===== src/rtl/i2c_pkg.sv =====
// Shared types and bus constants for the I2C register-file target.
// Latency: n/a (declarations only).
// Backpressure: n/a; the I2C bus has no flow control beyond ACK/NACK.
package i2c_pkg;

  typedef enum logic [3:0] {
    ST_IDLE,
    ST_DEV_ADDR,
    ST_DEV_ACK,
    ST_REG_ADDR,
    ST_REG_ACK,
    ST_WR_DATA,
    ST_WR_ACK,
    ST_RD_DATA,
    ST_RD_ACK,
    ST_IGNORE
  } i2c_state_t;

  localparam logic I2C_ACK      = 1'b0;
  localparam logic I2C_NACK     = 1'b1;
  localparam logic I2C_RW_WRITE = 1'b0;
  localparam logic I2C_RW_READ  = 1'b1;

endpackage


===== src/rtl/i2c_line_sync.sv =====
// Synchronises SCL/SDA into clk and flags SCL edges plus START/STOP conditions.
// Latency: events are visible 2 clk after a pin change and act on the 3rd edge.
// Backpressure: none; events are single-cycle pulses that are never held.
module i2c_line_sync (
  input  logic clk,
  input  logic rst,
  input  logic i_scl,
  input  logic i_sda,
  output logic scl_rise,
  output logic scl_fall,
  output logic start_det,
  output logic stop_det,
  output logic o_sda
);

  logic [1:0] r_scl_sync;
  logic [1:0] r_sda_sync;
  logic       r_scl_prev;
  logic       r_sda_prev;
  logic       w_scl;
  logic       w_sda;

  // Two-flop synchronisers followed by one history stage for edge detection.
  // Reset to the idle-bus level so reset itself never looks like START/STOP.
  always_ff @(posedge clk) begin
    if (rst) begin
      r_scl_sync <= 2'b11;
      r_sda_sync <= 2'b11;
      r_scl_prev <= 1'b1;
      r_sda_prev <= 1'b1;
    end else begin
      r_scl_sync <= {r_scl_sync[0], i_scl};
      r_sda_sync <= {r_sda_sync[0], i_sda};
      r_scl_prev <= r_scl_sync[1];
      r_sda_prev <= r_sda_sync[1];
    end
  end

  assign w_scl = r_scl_sync[1];
  assign w_sda = r_sda_sync[1];

  assign scl_rise  =  w_scl & ~r_scl_prev;
  assign scl_fall  = ~w_scl &  r_scl_prev;
  // SCL must be high on both samples so an SDA change near an SCL edge is not misread.
  assign start_det =  w_scl & r_scl_prev &  r_sda_prev & ~w_sda;
  assign stop_det  =  w_scl & r_scl_prev & ~r_sda_prev &  w_sda;
  assign o_sda     =  w_sda;

endmodule


===== src/rtl/i2c_target_regfile.sv =====
// I2C target with a NUM_REGS x 8 register file; optional I2C_TGT_AUTOINC_EN makes the pointer auto-increment.
// Latency: SDA_out updates 1 clk after a detected SCL fall; wr_strobe 1 clk after the 8th data-bit SCL rise.
// Backpressure: none; the target always ACKs a matched address and every written byte.
module i2c_target_regfile
  import i2c_pkg::*;
#(
  parameter logic [6:0] DEV_ADDR = 7'h50,
  parameter int         NUM_REGS = 16
) (
  input  logic                        clk,
  input  logic                        rst,
  input  logic                        SCL,
  input  logic                        SDA_in,
  output logic                        SDA_out,
  output logic                        wr_strobe,
  output logic [$clog2(NUM_REGS)-1:0] wr_addr,
  output logic [7:0]                  wr_data,
  output logic                        busy
);

  localparam int PW = $clog2(NUM_REGS);

  i2c_state_t    r_state;
  i2c_state_t    w_state_nxt;
  logic [2:0]    r_bit_cnt;
  logic [2:0]    w_bit_cnt_nxt;
  logic [6:0]    r_shift;
  logic          w_shift_en;
  logic [PW-1:0] r_ptr;
  logic [PW-1:0] w_ptr_nxt;
  logic [7:0]    r_regs [NUM_REGS];
  logic          r_sda_out;
  logic          w_sda_out_nxt;
  logic          r_busy;
  logic          w_busy_nxt;
  logic          r_wr_stb;
  logic          w_wr_en;
  logic [PW-1:0] r_wr_addr;
  logic [7:0]    r_wr_data;

  logic          w_scl_rise;
  logic          w_scl_fall;
  logic          w_start;
  logic          w_stop;
  logic          w_sda;
  logic [7:0]    w_byte;
  logic [7:0]    w_rd_byte;
  logic          w_match;

  i2c_line_sync u_line_sync (
    .clk       (clk),
    .rst       (rst),
    .i_scl     (SCL),
    .i_sda     (SDA_in),
    .scl_rise  (w_scl_rise),
    .scl_fall  (w_scl_fall),
    .start_det (w_start),
    .stop_det  (w_stop),
    .o_sda     (w_sda)
  );

  // The byte as it stands once the bit on the current SCL rise is included.
  assign w_byte    = {r_shift, w_sda};
  assign w_rd_byte = r_regs[r_ptr];
  assign w_match   = (w_byte[7:1] == DEV_ADDR);

  // State register.
  always_ff @(posedge clk) begin
    if (rst) r_state <= ST_IDLE;
    else     r_state <= w_state_nxt;
  end

  // Next-state logic: START/STOP outrank bit-level progress in the same cycle.
  always_comb begin
    w_state_nxt = r_state;
    if (w_start) begin
      w_state_nxt = ST_DEV_ADDR;
    end else if (w_stop) begin
      w_state_nxt = ST_IDLE;
    end else if (w_scl_rise) begin
      case (r_state)
        ST_DEV_ADDR: if (r_bit_cnt == 3'd7) w_state_nxt = w_match ? ST_DEV_ACK : ST_IGNORE;
        ST_DEV_ACK:  w_state_nxt = (r_shift[0] == I2C_RW_WRITE) ? ST_REG_ADDR : ST_RD_DATA;
        ST_REG_ADDR: if (r_bit_cnt == 3'd7) w_state_nxt = ST_REG_ACK;
        ST_REG_ACK:  w_state_nxt = ST_WR_DATA;
        ST_WR_DATA:  if (r_bit_cnt == 3'd7) w_state_nxt = ST_WR_ACK;
        ST_WR_ACK:   w_state_nxt = ST_WR_DATA;
        ST_RD_DATA:  if (r_bit_cnt == 3'd7) w_state_nxt = ST_RD_ACK;
        ST_RD_ACK:   w_state_nxt = (w_sda == I2C_NACK) ? ST_IGNORE : ST_RD_DATA;
        default:     w_state_nxt = r_state;
      endcase
    end
  end

  // Output/datapath decode: SDA drive changes on SCL fall, bits are taken on SCL rise.
  always_comb begin
    w_sda_out_nxt = r_sda_out;
    w_busy_nxt    = r_busy;
    w_wr_en       = 1'b0;
    w_ptr_nxt     = r_ptr;
    w_bit_cnt_nxt = r_bit_cnt;
    w_shift_en    = 1'b0;
    if (w_start) begin
      w_sda_out_nxt = 1'b1;
      w_bit_cnt_nxt = 3'd0;
    end else if (w_stop) begin
      w_sda_out_nxt = 1'b1;
      w_busy_nxt    = 1'b0;
      w_bit_cnt_nxt = 3'd0;
    end else begin
      if (w_scl_fall) begin
        case (r_state)
          ST_DEV_ACK, ST_REG_ACK, ST_WR_ACK: w_sda_out_nxt = I2C_ACK;
          ST_RD_DATA: w_sda_out_nxt = w_rd_byte[3'd7 - r_bit_cnt];
          default:    w_sda_out_nxt = 1'b1;
        endcase
      end
      if (w_scl_rise) begin
        case (r_state)
          ST_DEV_ADDR: begin
            w_shift_en    = 1'b1;
            w_bit_cnt_nxt = r_bit_cnt + 3'd1;
            if (r_bit_cnt == 3'd7) w_busy_nxt = w_match;
          end
          ST_REG_ADDR: begin
            w_shift_en    = 1'b1;
            w_bit_cnt_nxt = r_bit_cnt + 3'd1;
            if (r_bit_cnt == 3'd7) w_ptr_nxt = w_byte[PW-1:0];
          end
          ST_WR_DATA: begin
            w_shift_en    = 1'b1;
            w_bit_cnt_nxt = r_bit_cnt + 3'd1;
            if (r_bit_cnt == 3'd7) begin
              w_wr_en = 1'b1;
`ifdef I2C_TGT_AUTOINC_EN
              w_ptr_nxt = r_ptr + 1'b1;
`endif
            end
          end
          ST_RD_DATA: w_bit_cnt_nxt = r_bit_cnt + 3'd1;
          ST_RD_ACK: begin
            w_bit_cnt_nxt = 3'd0;
            if (w_sda == I2C_NACK) begin
              w_busy_nxt = 1'b0;
            end else begin
`ifdef I2C_TGT_AUTOINC_EN
              w_ptr_nxt = r_ptr + 1'b1;
`endif
            end
          end
          default: w_bit_cnt_nxt = 3'd0;
        endcase
      end
    end
  end

  // Datapath registers; reset also clears the register file.
  always_ff @(posedge clk) begin
    if (rst) begin
      r_bit_cnt <= 3'd0;
      r_shift   <= 7'd0;
      r_ptr     <= '0;
      r_sda_out <= 1'b1;
      r_busy    <= 1'b0;
      r_wr_stb  <= 1'b0;
      r_wr_addr <= '0;
      r_wr_data <= 8'h00;
      for (int i = 0; i < NUM_REGS; i++) r_regs[i] <= 8'h00;
    end else begin
      r_bit_cnt <= w_bit_cnt_nxt;
      r_ptr     <= w_ptr_nxt;
      r_sda_out <= w_sda_out_nxt;
      r_busy    <= w_busy_nxt;
      r_wr_stb  <= w_wr_en;
      if (w_shift_en) r_shift <= w_byte[6:0];
      if (w_wr_en) begin
        r_regs[r_ptr] <= w_byte;
        r_wr_addr     <= r_ptr;
        r_wr_data     <= w_byte;
      end
    end
  end

  assign SDA_out   = r_sda_out;
  assign busy      = r_busy;
  assign wr_strobe = r_wr_stb;
  assign wr_addr   = r_wr_addr;
  assign wr_data   = r_wr_data;

endmodule


===== config.mk =====
export PLATFORM = asap7
export DESIGN_NAME = i2c_target_regfile
export DESIGN_NICKNAME = d
export VERILOG_FILES = /design/src/rtl/i2c_pkg.sv /design/src/rtl/i2c_line_sync.sv /design/src/rtl/i2c_target_regfile.sv
export SDC_FILE = /design/constraint.sdc
export NUM_CORES = 1
export LEC_CHECK = 0
export ABC_AREA = 1
export BUFFER_PORTS_ARGS = -buffer_cell BUFx2_ASAP7_75t_R
export CORE_MARGIN = 1
export CORE_UTILIZATION = 40
export CORNER = TC
export DETAILED_ROUTE_END_ITERATION = 10
export GPL_TIMING_DRIVEN = 0
export PLACE_DENSITY = 0.65
export SLEW_MARGIN = 5
export SYNTH_ARGS = -nofsm -noshare
export SYNTH_HDL_FRONTEND = slang
export SYNTH_SLANG_ARGS = --single-unit

===== constraint.sdc =====
# times in ps, capacitances in fF
create_clock -name clk -period 345 [get_ports clk]
set_input_delay 17.25 -clock clk [delete_from_list [all_inputs] [get_ports clk]]
set_output_delay 17.25 -clock clk [all_outputs]
set_load 1 [all_outputs]

==> impl_metrics.py, run 1 <==
metrics = {
    "synthesis": {
        "ys_ff_latch": 171,
        "yosys-top-cells-area": "DFFHQNx1 41%, NOR2x1 8.6%, AOI21x1 7.8%, OAI22x1 7.7%, AO21x1 6.2%",
        "postSynthCellCount": 922,
        "synth_top_cell_area_share_pct": 41.40,
        "ys_seq_area_share_pct": 41.40,
        "synth_top_area_cell": "DFFHQNx1",
        "syn_nets": 926,
        "synthFlopType": "DFFHQNx1",
        "ys_async_sr_fraction_pct": 0,
        "synth_area_um2": 120.4,
        "yosysUniqueCellTypes": 33,
        "yosysWarnings": 1,
        "avgSynthCellArea_um2": 0.1306,
    },
    "run_status": {
        "status": "completed",
    },
    "critical_path": {
        "critPathMaxFanout": 10,
        "path_delay_family": "compound AO/OA/AOI/OAI gates",
        "worstSetupEndpointType": "register",
        "crit_arrival_ps": 410,
        "ff2ff_path_depth": 11,
        "reg2reg_slack_ps": 7,
        "worstSetupStartpointType": "register",
        "cp_slowest_cell": "DFFHQNx1",
        "rr_endpoint": "SDA_out",
        "critPathBufInv": 2,
        "path_cells": "INVx1 -> BUFx3 -> AOI21x1 -> OAI21x1 -> AOI21x1 -> OAI21x1 -> AOI21x1 -> NOR3x1 -> NAND2x1 -> AOI21x1 -> OAI21x1",
        "crit_required_ps": 417,
        "cpPeakStageDelay_ps": 59,
        "worst_path_most_repeated_cell": "AOI21x1",
        "crit_type": "register to register",
    },
    "clock_tree": {
        "cts_buffer_depth": 2,
        "htree_levels": 4,
        "clk_pin_slew_ps": 18,
        "cts_tree": "built",
        "cts-root-buf": "BUFx4",
        "clkSinkCount": 171,
        "cts_buffers": 17,
        "insertion_delay_ps": 88,
    },
    "routing": {
        "viasPerCell": 7.274,
        "m2Wirelength_mm": 1.164,
        "routed_wl_mm": 2.713,
        "drt_pass1_iterations": 4,
        "dr_wl_m3_mm": 1.323,
        "route.detailed.drc": 0,
        "drt_iter0_markers": 179,
        "wl_per_cell_um": 2.431,
        "dr_total_vias": 8118,
        "dr_wl_m4_um": 197,
        "ant_nets": 0,
    },
    "pwr": {
        "power_w": 0.001139,
        "ir_drop_mv": 3.798,
        "power.density_nw_per_um2": 8529,
        "leakage_nw": 125.4,
    },
    "grt": {
        "grt_max_degree": 17,
        "grt_pass1_wl_mm": 4.080,
        "grt_overflow": 0,
        "grt_pass1_vias": 7116,
        "grt_usage_pct": 9.123,
    },
    "die": {
        "start_util_pct": 40.97,
        "rows": 63,
        "fp.dieW_um": 19.35,
        "io_pins": 19,
        "die_area_um2": 374.5,
        "core_area_um2": 293.9,
        "fp.dieH_um": 19.35,
    },
    "timing": {
        "min_period_ps": 338.2,
        "tightest_slew_ps": 111.3,
        "max_freq_ghz": 2.957,
        "timing.hold.ws_ps": 14.76,
        "rsz0062_at_grt": "yes",
        "finalSetupViolations": 0,
        "slew_headroom_pct": 65.23,
        "hold_viol": 0,
        "min_period_over_period_pct": 98.04,
        "finalMaxSlewViolations": 0,
        "finalClockSkew_ps": 6.471,
    },
    "worst_hold_path": {
        "min_path_type": "input pin to register",
        "holdCritStartpoint": "rst",
        "holdPathStages": 6,
        "hold_end": "busy",
    },
    "run": {
        "cap_violations": 0,
    },
    "placed_design": {
        "port-buffer-count": 17,
        "place.gp.congestion": 0.5974,
        "place_area_um2": 125.3,
        "dp_hpwl_mm": 1.946,
    },
    "final_layout": {
        "layout_common_cells": "170 x DFFHQNx1, 124 x INVx1, 119 x NOR2x1",
        "drive_gt1_share_pct": 20.10,
        "final_util_pct": 45.43,
        "final_common_cell": "DFFHQNx1",
        "design_area_um2": 133.5,
        "n_antenna_cell": 0,
        "nNetsFinal": 983,
        "area_delta_synth_final_pct": 10.87,
        "fillers": 1489,
    },
}
[report_power, final]
part,internal [W],switching [W]
sequential,0.000588,0.00000113
combinational,0.00000979,0.0000218
clock,0.000266,0.000253
[routing by layer]
metal | part of all wire (%) | track usage (%) | vias to the layer above
M4 | 7.3 | 2.047 | 33
M5 | 0.92 | 1.508 | 2
M2 | 43 | 22.48 | 4563
M3 | 49 | 18.23 | 369
M1 | - | - | 3149
M7 | 0.074 | 0 | -
M6 | 0 | 0 | 2
[layout make-up]
type	count	area [µm²]	area share (%)
multi-input combinational	571	61.16	45.81
sequential	171	49.88	37.36
tap	126	3.674	2.752
clock buffer	19	4.010	3.003
buffer	49	3.864	2.894
clock inverter	11	2.070	1.551
inverter	131	5.890	4.411
timing repair buffer	38	2.974	2.228
[cell usage after synthesis (3+ instances only)]
| library cell | count |
|---|---|
| INVx1 | 125 |
| NOR2x1 | 119 |
| OAI21x1 | 55 |
| AOI21x1 | 81 |
| DFFHQNx1 | 171 |
| AO21x1 | 86 |
| OR3x1 | 3 |
| BUFx2 | 44 |
| AND3x1 | 8 |
| NAND2x1 | 62 |
| OA21x2 | 5 |
| NAND2x2 | 22 |
| INVx2 | 3 |
| AO22x1 | 12 |
| OAI22x1 | 64 |
| AND2x2 | 24 |
| OA211x2 | 15 |
| BUFx3 | 3 |
[through the flow]
stage               setup slack (ps)  std cells  setup TNS [ps]
finish                         6.775       1116               0
global route                  -2.707       1116          -2.715
CTS                            1.123       1113               0
detailed placement            -20.09       1065           -1524
global placement              -17.80       1065           -1363
floorplan                      21.71        922               0
[state kept, by name, summed over array words and instances (netlist names), named ones only]
| name | count |
|---|---|
| r_bit_cnt | 3 |
| u_line_sync.r_scl_prev | 1 |
| wr_addr | 4 |
| u_line_sync.r_sda_prev | 1 |
| r_regs | 128 |
| u_line_sync.r_scl_sync | 2 |
| r_state | 4 |
| r_ptr | 4 |
| wr_strobe | 1 |
| r_shift | 7 |
| SDA_out | 1 |
| u_line_sync.r_sda_sync | 2 |
| wr_data | 8 |
| busy | 1 |
[how the worst max path moves through the flow]
stage,end,slack (ps),cells after the start
after floorplan,r_regs[8][0],22,11
after global placement,r_regs[4][7],-18,11
after detailed placement,r_regs[8][3],-20,11
after CTS,SDA_out,1,11
after global routing,SDA_out,-3,11
final,SDA_out,7,11
[repair_timing]
| action | CTS | global route |
|---|---|---|
| hold buffers | 11 | 2 |
| pin swaps | 5 | 3 |
| endpoints found under the hold margin | 6 | 2 |
| resized for setup | 2 | 14 |
| setup endpoints to repair | 107 | 95 |
| setup buffers | 7 | 1 |
[logic make-up after synthesis]
group	count (synthesis)	synth area share, %
simple gates	250	19.82
compound gates	320	30.64
buf+inv	180	8.002
xor+xnor	1	0.1332
flops	171	41.40
[tightest hold or removal path, stage by stage]
cell	delay, ps
BUFx2	13
BUFx2	15
BUFx2	15
BUFx2	19
BUFx2	25
AOI21x1	10
(Power assumes the default switching activity.)
==> run 2: changes to the inputs <==
--- a/config.mk
+++ b/config.mk
@@ -7,6 +7,7 @@
 export LEC_CHECK = 0
 export ABC_AREA = 1
 export BUFFER_PORTS_ARGS = -buffer_cell BUFx2_ASAP7_75t_R
+export CORE_ASPECT_RATIO = 0.6
 export CORE_MARGIN = 1
 export CORE_UTILIZATION = 40
 export CORNER = TC
==> run 2 against run 1 <==
Net effect: utilization is 0.055 points lower; register-to-register slack worse by 2 ps; wire length increased by 8.3%; fmax decreased by 0.56%; sequential cell count is the same; largest cell class unchanged.
==> impl_metrics.py, run 2 (same netlist as run 1, synthesis figures left out) <==
metrics = {
    "run_status": {
        "status": "completed",
    },
    "critical_path": {
        "reg2reg_slack_ps": 5,
        "critPathMaxFanout": 10,
        "crit_type": "register to register",
        "rr_endpoint": "SDA_out",
        "ff2ff_path_depth": 11,
        "crit_arrival_ps": 405,
        "worstSetupStartpointType": "register",
        "crit_required_ps": 410,
        "worstSetupEndpointType": "register",
    },
    "final_layout": {
        "area_delta_synth_final_pct": 11.43,
        "drive_gt1_share_pct": 20.34,
        "design_area_um2": 134.2,
        "nNetsFinal": 984,
        "n_antenna_cell": 0,
        "finalNonFillerCells": 1091,
        "largest_register": "r_regs",
        "final_common_cell": "DFFHQNx1",
        "layout_common_cells": "170 x DFFHQNx1, 124 x INVx1, 119 x NOR2x1",
        "largest_reg_flops": 128,
        "fillers": 1431,
        "final_util_pct": 45.37,
    },
    "timing": {
        "tightest_slew_ps": 119.1,
        "finalSetupViolations": 0,
        "slew_headroom_pct": 62.78,
        "min_period_over_period_pct": 98.58,
        "finalMaxSlewViolations": 0,
        "finalClockSkew_ps": 10.63,
        "setup-tns-final_ps": 0,
        "hold_viol": 0,
        "min_period_ps": 340.1,
        "rsz0062_at_grt": "no",
        "max_freq_ghz": 2.940,
    },
    "grt": {
        "grt_pass1_wl_mm": 4.231,
        "grt_max_degree": 17,
        "grt_pass1_vias": 7092,
        "grt_usage_pct": 9.506,
        "grt_overflow": 0,
    },
    "placed_design": {
        "place.gp.congestion": 0.5953,
        "port-buffer-count": 17,
        "dp_hpwl_mm": 2.150,
        "place_area_um2": 124.5,
        "dp.cells": 1037,
    },
    "pwr": {
        "power.density_nw_per_um2": 9550,
        "ir_drop_mv": 3.131,
        "power_w": 0.001282,
        "leakage_nw": 129.6,
    },
    "routing": {
        "dr_total_vias": 8382,
        "routed_wl_mm": 2.939,
        "dr_wl_m3_mm": 1.123,
        "viasPerCell": 7.683,
        "drt_iter0_markers": 157,
        "dr_wl_m4_um": 370,
        "drt_pass1_iterations": 4,
        "m2Wirelength_mm": 1.406,
        "ant_nets": 0,
        "route.detailed.drc": 0,
        "wl_per_cell_um": 2.694,
    },
    "worst_hold_path": {
        "hold_end": "r_state[0]",
        "min_path_type": "input pin to register",
        "holdPathStages": 5,
        "holdCritStartpoint": "rst",
    },
    "die": {
        "rows": 49,
        "io_pins": 19,
        "fp.dieH_um": 15.44,
        "fp.dieW_um": 24.40,
        "core_area_um2": 295.8,
        "die_area_um2": 376.7,
        "start_util_pct": 40.72,
    },
    "clock_tree": {
        "insertion_delay_ps": 85,
        "clkSinkCount": 171,
        "cts_buffer_depth": 2,
        "cts-root-buf": "BUFx8",
        "cts_tree": "built",
        "cts_buffers": 17,
        "htree_levels": 4,
        "clk_pin_slew_ps": 14,
    },
    "run": {
        "cap_violations": 0,
    },
}
==> run 2: critical path, stage by stage (launching register included) <==
cell      delay [ps]
DFFHQNx1          53
INVx1             48
BUFx3             55
AOI21x1           24
OAI21x1           18
AOI21x1           21
OAI21x1           18
AOI21x1           17
NOR3x1            15
NAND2x1           17
AOI21x1           15
OAI21x1           13
==> run 2: per-layer routing <==
| metal | track usage [%] | vias to the layer above | share of wire (%) |
|---|---|---|---|
| M5 | 1.564 | 0 | 1.3 |
| M3 | 14.26 | 501 | 38 |
| M2 | 27.37 | 4681 | 48 |
| M7 | 0 | - | 0 |
| M6 | 0 | 0 | 0 |
| M1 | - | 3153 | - |
| M4 | 4.020 | 47 | 13 |
==> run 2: worst max-delay path by stage <==
stage	start	end	slack, ps	cells past startpoint
detailed placement	r_bit_cnt[0]	r_regs[2][5]	-16	10
floorplan	r_bit_cnt[0]	r_regs[8][0]	22	11
finish	register	SDA_out	5	11
global route	register	SDA_out	0.3	11
global placement	r_bit_cnt[0]	r_regs[2][4]	-15	10
CTS	register	SDA_out	2	11
==> run 2: power breakdown <==
group	internal, W	total, W	switching (W)
clock	0.000389	0.000656	0.000268
combinational	0.00000934	0.0000320	0.0000226
sequential	0.000592	0.000593	0.00000113
total	0.000990	0.00128	0.000292
==> run 2: area by class of cell <==
cell class	instances	area [µm²]	share of cell area, %
Clock buffer	23	6.182	4.607
Inverter	131	5.890	4.389
Sequential cell	171	49.88	37.17
Multi-Input combinational cell	571	61.22	45.62
Tap cell	98	2.858	2.130
Clock inverter	9	1.137	0.8475
Timing Repair Buffer	39	3.164	2.358
Buffer	49	3.864	2.879
==> run 2: repair_timing <==
action,4_1_cts,5_1_grt
setup endpoints to repair,102,66
gates resized for setup,1,14
setup buffers,6,6
pin swaps,5,1
hold buffers,10,0
endpoints found under the hold margin,6,0
==> run 2: metrics by stage <==
step,setup WS (ps),hold slack [ps]
5_1_grt,0.2889,8.123
4_1_cts,1.549,6.586
3_5_place_dp,-16.34,44.04
3_3_place_gp,-15.38,43.59
2_1_floorplan,21.71,27.37
6_report,4.888,10.02
